### src/rtl/rf_pkg.sv
// Shared sizing constants for the register file and its pending-write scoreboard.
package rf_pkg;
  localparam int DATA_W = 32;
  localparam int ADDR_W = 5;
  localparam int NREGS  = 2 ** ADDR_W;
  localparam logic [4:0] ZERO_REG = 5'd0;
endpackage

### src/rtl/reg_scoreboard.sv
// Pending-write scoreboard: busy bit per register, reserved on issue, released on write-back.
// Busy flags are combinational from addresses and the write-back bus; stall blocks new issues.
module reg_scoreboard #(
  parameter int ADDR_W = rf_pkg::ADDR_W
) (
  input  logic              clk,
  input  logic              rst,
  input  logic              iss_en,
  input  logic [ADDR_W-1:0] iss_addr,
  input  logic              wb_en,
  input  logic [ADDR_W-1:0] wb_addr,
  input  logic [ADDR_W-1:0] rs_addr,
  input  logic [ADDR_W-1:0] rt_addr,
  output logic              rs_busy,
  output logic              rt_busy,
  output logic              stall,
  output logic [ADDR_W:0]   busy_cnt
);
  localparam int NREGS = 2 ** ADDR_W;
  localparam logic [ADDR_W-1:0] ZR = ADDR_W'(rf_pkg::ZERO_REG);

  logic [NREGS-1:0] busy_q, busy_d;
  logic [ADDR_W:0]  cnt_q, cnt_d;
  logic             wb_vld, iss_acc, cnt_inc, cnt_dec;

  assign wb_vld  = wb_en && (wb_addr != ZR);
  assign rs_busy = busy_q[rs_addr] && !(wb_vld && (wb_addr == rs_addr)) && (rs_addr != ZR);
  assign rt_busy = busy_q[rt_addr] && !(wb_vld && (wb_addr == rt_addr)) && (rt_addr != ZR);
  assign stall   = rs_busy || rt_busy;
  assign iss_acc = iss_en && (iss_addr != ZR) && !stall;

  // A same-edge issue to the register being written back keeps it reserved,
  // so that write-back must not decrement the count.
  assign cnt_inc = iss_acc && !busy_q[iss_addr];
  assign cnt_dec = wb_vld && busy_q[wb_addr] && !(iss_acc && (iss_addr == wb_addr));

  always_comb begin
    busy_d = busy_q;
    if (wb_vld)  busy_d[wb_addr]  = 1'b0;
    if (iss_acc) busy_d[iss_addr] = 1'b1;
    cnt_d = cnt_q;
    case ({cnt_inc, cnt_dec})
      2'b10:   cnt_d = cnt_q + 1'b1;
      2'b01:   cnt_d = cnt_q - 1'b1;
      default: cnt_d = cnt_q;
    endcase
  end

  always_ff @(posedge clk) begin
    if (rst) begin
      busy_q <= '0;
      cnt_q  <= '0;
    end else begin
      busy_q <= busy_d;
      cnt_q  <= cnt_d;
    end
  end

  assign busy_cnt = cnt_q;
endmodule

### src/rtl/reg_file_sb.sv
// 32x32 register file with write-back bypass on both read ports and a pending-write scoreboard.
// Reads are combinational; write-back lands one edge later; issues are dropped while stall is high.
module reg_file_sb #(
  parameter int DATA_W = rf_pkg::DATA_W,
  parameter int ADDR_W = rf_pkg::ADDR_W
) (
  input  logic              clk,
  input  logic              rst,
  input  logic [ADDR_W-1:0] rs_addr,
  input  logic [ADDR_W-1:0] rt_addr,
  output logic [DATA_W-1:0] rs_data,
  output logic [DATA_W-1:0] rt_data,
  input  logic              iss_en,
  input  logic [ADDR_W-1:0] iss_addr,
  input  logic              wb_en,
  input  logic [ADDR_W-1:0] wb_addr,
  input  logic [DATA_W-1:0] wb_data,
  output logic              rs_busy,
  output logic              rt_busy,
  output logic              stall,
  output logic [ADDR_W:0]   busy_cnt
);
  localparam int NREGS = 2 ** ADDR_W;
  localparam logic [ADDR_W-1:0] ZR = ADDR_W'(rf_pkg::ZERO_REG);

  logic [DATA_W-1:0] regs_q [NREGS];
  logic              wb_vld;

  assign wb_vld = wb_en && (wb_addr != ZR);

  // Register 0 is never written, so it stays at its reset value of zero.
  always_ff @(posedge clk) begin
    if (rst) begin
      for (int i = 0; i < NREGS; i++) regs_q[i] <= '0;
    end else if (wb_vld) begin
      regs_q[wb_addr] <= wb_data;
    end
  end

  assign rs_data = (wb_vld && (wb_addr == rs_addr)) ? wb_data : regs_q[rs_addr];
  assign rt_data = (wb_vld && (wb_addr == rt_addr)) ? wb_data : regs_q[rt_addr];

  reg_scoreboard #(.ADDR_W(ADDR_W)) u_sb (
    .clk      (clk),
    .rst      (rst),
    .iss_en   (iss_en),
    .iss_addr (iss_addr),
    .wb_en    (wb_en),
    .wb_addr  (wb_addr),
    .rs_addr  (rs_addr),
    .rt_addr  (rt_addr),
    .rs_busy  (rs_busy),
    .rt_busy  (rt_busy),
    .stall    (stall),
    .busy_cnt (busy_cnt)
  );
endmodule

### config.mk
export PLATFORM = asap7
export DESIGN_NAME = reg_file_sb
export DESIGN_NICKNAME = d
export VERILOG_FILES = /design/src/rtl/rf_pkg.sv /design/src/rtl/reg_scoreboard.sv /design/src/rtl/reg_file_sb.sv
export SDC_FILE = /design/constraint.sdc
export NUM_CORES = 2
export LEC_CHECK = 0
export BUFFER_PORTS_ARGS = -buffer_cell BUFx2_ASAP7_75t_R
export CAP_MARGIN = 5
export CORE_MARGIN = 2
export CORE_UTILIZATION = 65
export CORNER = TC
export CTS_BUF_LIST = BUFx4_ASAP7_75t_R
export DETAILED_ROUTE_END_ITERATION = 12
export PLACE_DENSITY = 0.83
export SLEW_MARGIN = 20
export SYNTH_ARGS = -nofsm -noshare
export SYNTH_HDL_FRONTEND = slang
export SYNTH_HIERARCHICAL = 1
export SYNTH_MINIMUM_KEEP_SIZE = 0
export SYNTH_SLANG_ARGS = --single-unit
### constraint.sdc
# times in ps, capacitances in fF
create_clock -name clk -period 605 [get_ports clk]
set_input_delay 90.75 -clock clk [delete_from_list [all_inputs] [get_ports clk]]
set_output_delay 90.75 -clock clk [all_outputs]
set_load 5 [all_outputs]
* Word level (Yosys, flattened, before mapping)
Memories as Yosys holds them, arrays and structs flattened.
Index checks and enable logic that the tools add are counted.
** Word-level totals
- Register bits :: 38
- Memory bits (writable) :: 1024
- Input bits :: 56
- Word-level logic and storage cells :: 71
- Memories :: 1
** Memories
- regs_q :: depth 32, width 32, rd ports 2, clocked after Yosys merged registers in 0, write ports 32, RTL line reg_file_sb.sv:26 : logic [DATA_W-1:0] regs_q [NREGS];
** Cells by class
- $add $sub $neg :: 2
- Order comparisons :: 6
- Equal/unequal tests :: 5
- Muxes and demuxes :: 25
- Bitwise logic cells :: 3
- Reductions and logical operators :: 27
** Operators with widths (number)
- $mux W32 :: 5
- $and A32 B32 Y32 :: 1
- $not A32 Y32 :: 1
- $or A32 B32 Y32 :: 1
- $reduce_or A32 Y1 :: 1
- $lt A5 B6 Y1 const B :: 4
- $bmux W1 S5 :: 4
- $reduce_bool A5 Y1 :: 4
- $eq A5 B5 Y1 :: 3
- $logic_and A1 B1 Y1 :: 15
- $mux W1 :: 12
- $pmux W6 S2 :: 1
- $demux W1 S5 :: 2
- $ge A5 B1 Y1 const B :: 2
- $add A6 B1 Y6 const B :: 1
- $sub A6 B1 Y6 const B :: 1
- $logic_not A1 Y1 :: 5
- $mux W5 :: 1
- $eq A2 B1 Y1 const B :: 1
- $eq A2 B2 Y1 const B :: 1
- $reduce_bool A2 Y1 :: 1
- $logic_or A1 B1 Y1 :: 1

* Depth between registers and ports, before layout
- Depth after elaboration :: 14
- Depth in mapped cells :: 16
- Mapped depth without buffers :: 14

* Cells and area by module
Netlist, hierarchy kept.
** Modules (own cells, without submodules)
- reg_file_sb :: times used 1, cells an instance 6935, area each 868.764 um^2, sequential area each 289.267 um^2
- reg_scoreboard :: times used 1, cells an instance 490, area each 53.202 um^2, sequential area each 10.789 um^2

* Worst setup path after synthesis
Ideal clock, no wire load.
- Path type :: input -> register
- From :: input iss_addr[1]
- To :: register u_sb.cnt_q[4], in the netlist u_sb/busy_cnt[4]
- Arrival :: 521.7 ps
- Required time :: 584.8 ps
- Setup slack :: 63.1 ps
- Cell stages on the path :: 16
- Buffers on the path :: 2
- Path through :: BUFx3 BUFx6f NAND2x1 OA211x2 OA21x2 OR4x1 OA22x2 OR5x1 NAND2x2 INVx1 FAx1 OR3x1 INVx1 AOI22x1 OR3x1 AND3x2
** Between the ends
- Longest elaborated chain between the ends :: 8
- Elaborated cells between the ends (all ways) :: 15
- Those cells by class :: 3 x eq/ne; 3 x mux; 9 x reduce/logical
** Ends and longest elaborated chain
- start, declared :: RTL line reg_file_sb.sv:14 : input logic [ADDR_W-1:0] iss_addr,
- branches (longest 8 deep; another with $pmux W6 S2)
- end signal, assigned :: RTL line reg_scoreboard.sv:55 : cnt_q <= cnt_d;
- end, declared :: RTL line reg_scoreboard.sv:23 : logic [ADDR_W:0] cnt_q, cnt_d;
Parallel ways; which one is timed is not known. The select of a mux whose other input is x is not followed.
A chain may end at the register's enable or synchronous reset.

* Final worst setup path
- From :: input rs_addr[1]
- To :: output rs_data[23]
** Between the ends
- Longest elaborated chain between the ends :: 3
- Elaborated cells between the ends (all ways) :: 4
- Those cells by class :: 1 x eq/ne; 1 x mux; 1 x reduce/logical; 1 x memory
** Ends and longest elaborated chain
- start, declared :: RTL line reg_file_sb.sv:9 : input logic [ADDR_W-1:0] rs_addr,
- branches (longest 2 deep; another with $mem_v2 Z32 W32)
- $mux W32 * :: RTL line reg_file_sb.sv:40 : assign rs_data = (wb_vld && (wb_addr == rs_addr)) ? wb_data : regs_q[rs_addr];
- end, declared :: RTL line reg_file_sb.sv:11 : output logic [DATA_W-1:0] rs_data,
Mark *: on every way between the ends.

==> reports/results.tsv <==
stage	metric	value	unit
placement	port_buffers	128	
clock_network	clk_latency	133	ps
timing	fin_setup_tns	-30.59	ps
setup_path	critPathMaxFanout	91	
cells_and_area	drive_gt1_share	38.55	%
placement	gp_congestion	0.6118	
grt	grt_use_m2	38.26	%
grt	grt_busiest_layer	M2	
grt	grtUsageTotal	17.09	%
power_and_ir_drop	p_per_area	4729	nW/um^2
routing	routed_via_density	9.658	
clock_network	cts-buffers-inserted	178	
status	failed_checks	negative setup slack	
yosys	yosysSeqAreaShare	32.55	%
die	start_util	65.84	%
yosys	yosysMostFrequentCell	OA21x2	
setup_path	startpoint	rs_addr[1]	
routing	wl_per_cell	3.414	um
yosys	synth_area_leaders	DFFHQNx1, OAI21x1, OA21x2, OA211x2, NAND2x1	
power_and_ir_drop	p_leak	0.9173	uW
grt	grt_pass1_vias	62719	
power_and_ir_drop	peakVddDrop	2625	uV
die	die_h	41.66	um
yosys	yosys.area.top_type	DFFHQNx1	
routing	first_pass_iters	5	
clock_network	cts_tree	built	
grt	use_m3	34.33	%
routing	wirelength	25880	um
routing	drt_iter0_drc	1995	
grt	grt_util_m4	6.792	%
setup_path	arrival	526	ps
yosys	syn_inst	7425	
timing	worst_pin_slew	315.9	ps
clock_network	clk_pin_slew_worst_paths	18	ps
timing	skew	8.600	ps
setup_path	cp-start-kind	primary input	
clock_network	post_cts.repair.setup_buffers	0	
timing	holdWs	24.06	ps
clock_network	cts_num_sinks	1029	
yosys	syn_nets	7482	
setup_path	path_class	primary input to output port	
yosys	synth-seq-cells	1029	
status	status	finished with violations	
timing	setup_viol	5	
clock_network	clockBufferDepth	3	
setup_path	path_cells	BUFx8 > BUFx10 > OA211x2 > OR3x1 > AO33x2 > AND2x2 > AO32x1 > BUFx2	
clock_network	cts-root-buf	BUFx4	
routing	num_vias	73196	
placement	hpwlAfterDp	15720	um
timing	final-hold-violation-count	0	
timing	fmax	1621	MHz
timing	layout_min_cycle_time	616.7	ps
timing	post-route-period-util	101.9	%
die	rows	138	
flow_run	max_cap_violations	0	
yosys	avgSynthCellArea	0.1242	um^2
timing	slew_headroom	1.292	%
worst_hold_path	hp-class	primary input to register	
setup_path	cp_num_buf_inv	3	
yosys	synth_cell_types	47	
grt	grt_overflow	0	
yosys	synthTopCellsByCount	OA21x2, DFFHQNx1, OAI21x1, BUFx2, NAND2x1	
timing	rsz0062_at_grt	false	
timing	slew_viol_final	0	
yosys	synth_ff_type	DFFHQNx1	
grt	grt_first_pass_wirelength	37390	um
die	die_w	41.66	um
cells_and_area	final_nets	7182	
worst_hold_path	hp-start	wb_data[16]	
setup_path	end_kind	output port	
setup_path	critPathTopFamily	compound AO/OA/AOI/OAI gates	
yosys	synth_area	922.0	um^2
die	die_area	1736	um^2
timing	setup_ws	-11.74	ps
yosys	ys_warn_count	33	
grt	grt_max_degree	128	
cells_and_area	fill_cells	7023	
setup_path	critPathSlowestCell	OA211x2	
setup_path	worstPathRequired	514	ps
clock_network	htreeDepth	4	
routing	drc	0	
routing	detail-route-antenna-nets	0	
setup_path	slowest_delay	91	ps
die	coreArea	1400	um^2
cells_and_area	num_antenna_cells	0	
yosys	synth-async-reset-ratio	0	%
setup_path	r2r-start	u_sb/busy_q[3]$_SDFF_PP0_	
cells_and_area	areaGrowthSynthToFinish	1.082	%
yosys	yosysTopAreaCellShare	32.55	%
die	io_pins	129	
[cells in the final DEF (no fill, tap or decap), types with 50 or more instances in the layout]
| cell type | Yosys | routed |
|---|---|---|
| BUFx6f | 6 | 93 |
| AO21x1 | 374 | 374 |
| AND2x2 | 249 | 249 |
| OR4x1 | 78 | 78 |
| OA21x2 | 1063 | 1063 |
| BUFx3 | 69 | 120 |
| NOR2x1 | 108 | 108 |
| BUFx4 | 0 | 268 |
| OAI21x1 | 974 | 974 |
| AND3x1 | 89 | 89 |
| OA211x2 | 621 | 621 |
| DFFHQNx1 | 1029 | 1029 |
| AO221x1 | 68 | 68 |
| BUFx2 | 725 | 122 |
| OR3x1 | 268 | 268 |
| INVx1 | 565 | 560 |
| AO222x2 | 50 | 50 |
| AOI22x1 | 88 | 88 |
| AO33x2 | 65 | 65 |
| AO22x1 | 75 | 75 |
| NAND2x1 | 631 | 631 |
[area by class of cell]
class / instances / area, um^2 / area share (%)
repair buffers: 356 / 37.28 / 4.000
flip-flops and latches: 1029 / 300.1 / 32.20
clock inverters: 21 / 1.327 / 0.1424
inverters: 567 / 25.00 / 2.683
well taps: 346 / 10.09 / 1.083
multi-input cells: 4993 / 530.9 / 56.97
clock buffers: 267 / 27.25 / 2.924
[worst register-to-register path, stage delays in order, from the launching register on]
cell      delay [ps]
DFFHQNx1          80
NAND2x1           16
OA211x2           38
OA21x2            24
OR4x1             36
AO32x1            39
OR5x1             68
NAND2x2           35
INVx1             19
FAx1              40
OR3x1             29
INVx1             10
AOI22x1           18
OR3x1             22
AND3x2            27
[through the flow]
stage / setup slack, ps / total power [uW] / area [um^2] / instances / utilization [%]
floorplan: 63.09 / 2794 / 922.0 / 7425 / -
global placement: 24.17 / 2922 / 902.9 / 7288 / 64.48
detailed placement: 25.41 / 2928 / 903.2 / 7290 / 64.50
CTS: 38.64 / 4377 / 931.8 / 7578 / 66.54
global route: 5.957 / 4484 / 931.9 / 7579 / 66.55
finish: -11.74 / 4407 / 931.9 / 7579 / 66.55
[metal layers]
metal  wire (um)  vias up  share of wire, %
M7             0        -                 0
M6            27        0              0.10
M5           938       29               3.6
M4          5167      772                20
M3         12320     7185                48
M2          7422    39411                29
M1             -    25799                 -
[timing repair]
action,4_1_cts,5_1_grt
setup endpoints to repair,0,1
endpoints found under the hold margin,0,2
hold buffers,0,1
resized for setup,0,1
[sequential cells by signal (all words and copies together), names as in the netlist]
| signal | cells |
|---|---|
| regs_q | 992 |
| u_sb/busy_cnt | 6 |
| u_sb/busy_q | 31 |
[logic make-up (layout without fill, tap and decap cells)]
kind of cell    count (synthesis)  count (layout)  synth area share [%]
xor+xnor                       23              23                0.4033
flops                        1029            1029                 32.55
simple gates                 1493            1493                 14.52
compound gates               3476            3476                 42.64
fa+ha+maj                       1               1               0.02214
buf+inv                      1403            1211                 9.868
[final timing paths]
check / to / cells past startpoint / slack (ps)
worst max-delay path: rs_data[23] / 8 / -12
worst min-delay path: regs_q[4][16]$_SDFFCE_PN0P_ / 2 / 24
worst max register to register: u_sb/busy_cnt[4]$_SDFFE_PP0P_ / 14 / 92
worst min register to register: regs_q[16][20]$_SDFFCE_PN0P_ / 2 / 67
[power breakdown]
| group | total (uW) | leakage, uW | switching, uW | internal, uW |
|---|---|---|---|---|
| clock network | 1540 | 0.0331 | 748 | 787 |
| registers | 2080 | 0.226 | 29.5 | 2050 |
| logic | 787 | 0.659 | 462 | 325 |
(Power assumes the default switching activity.)
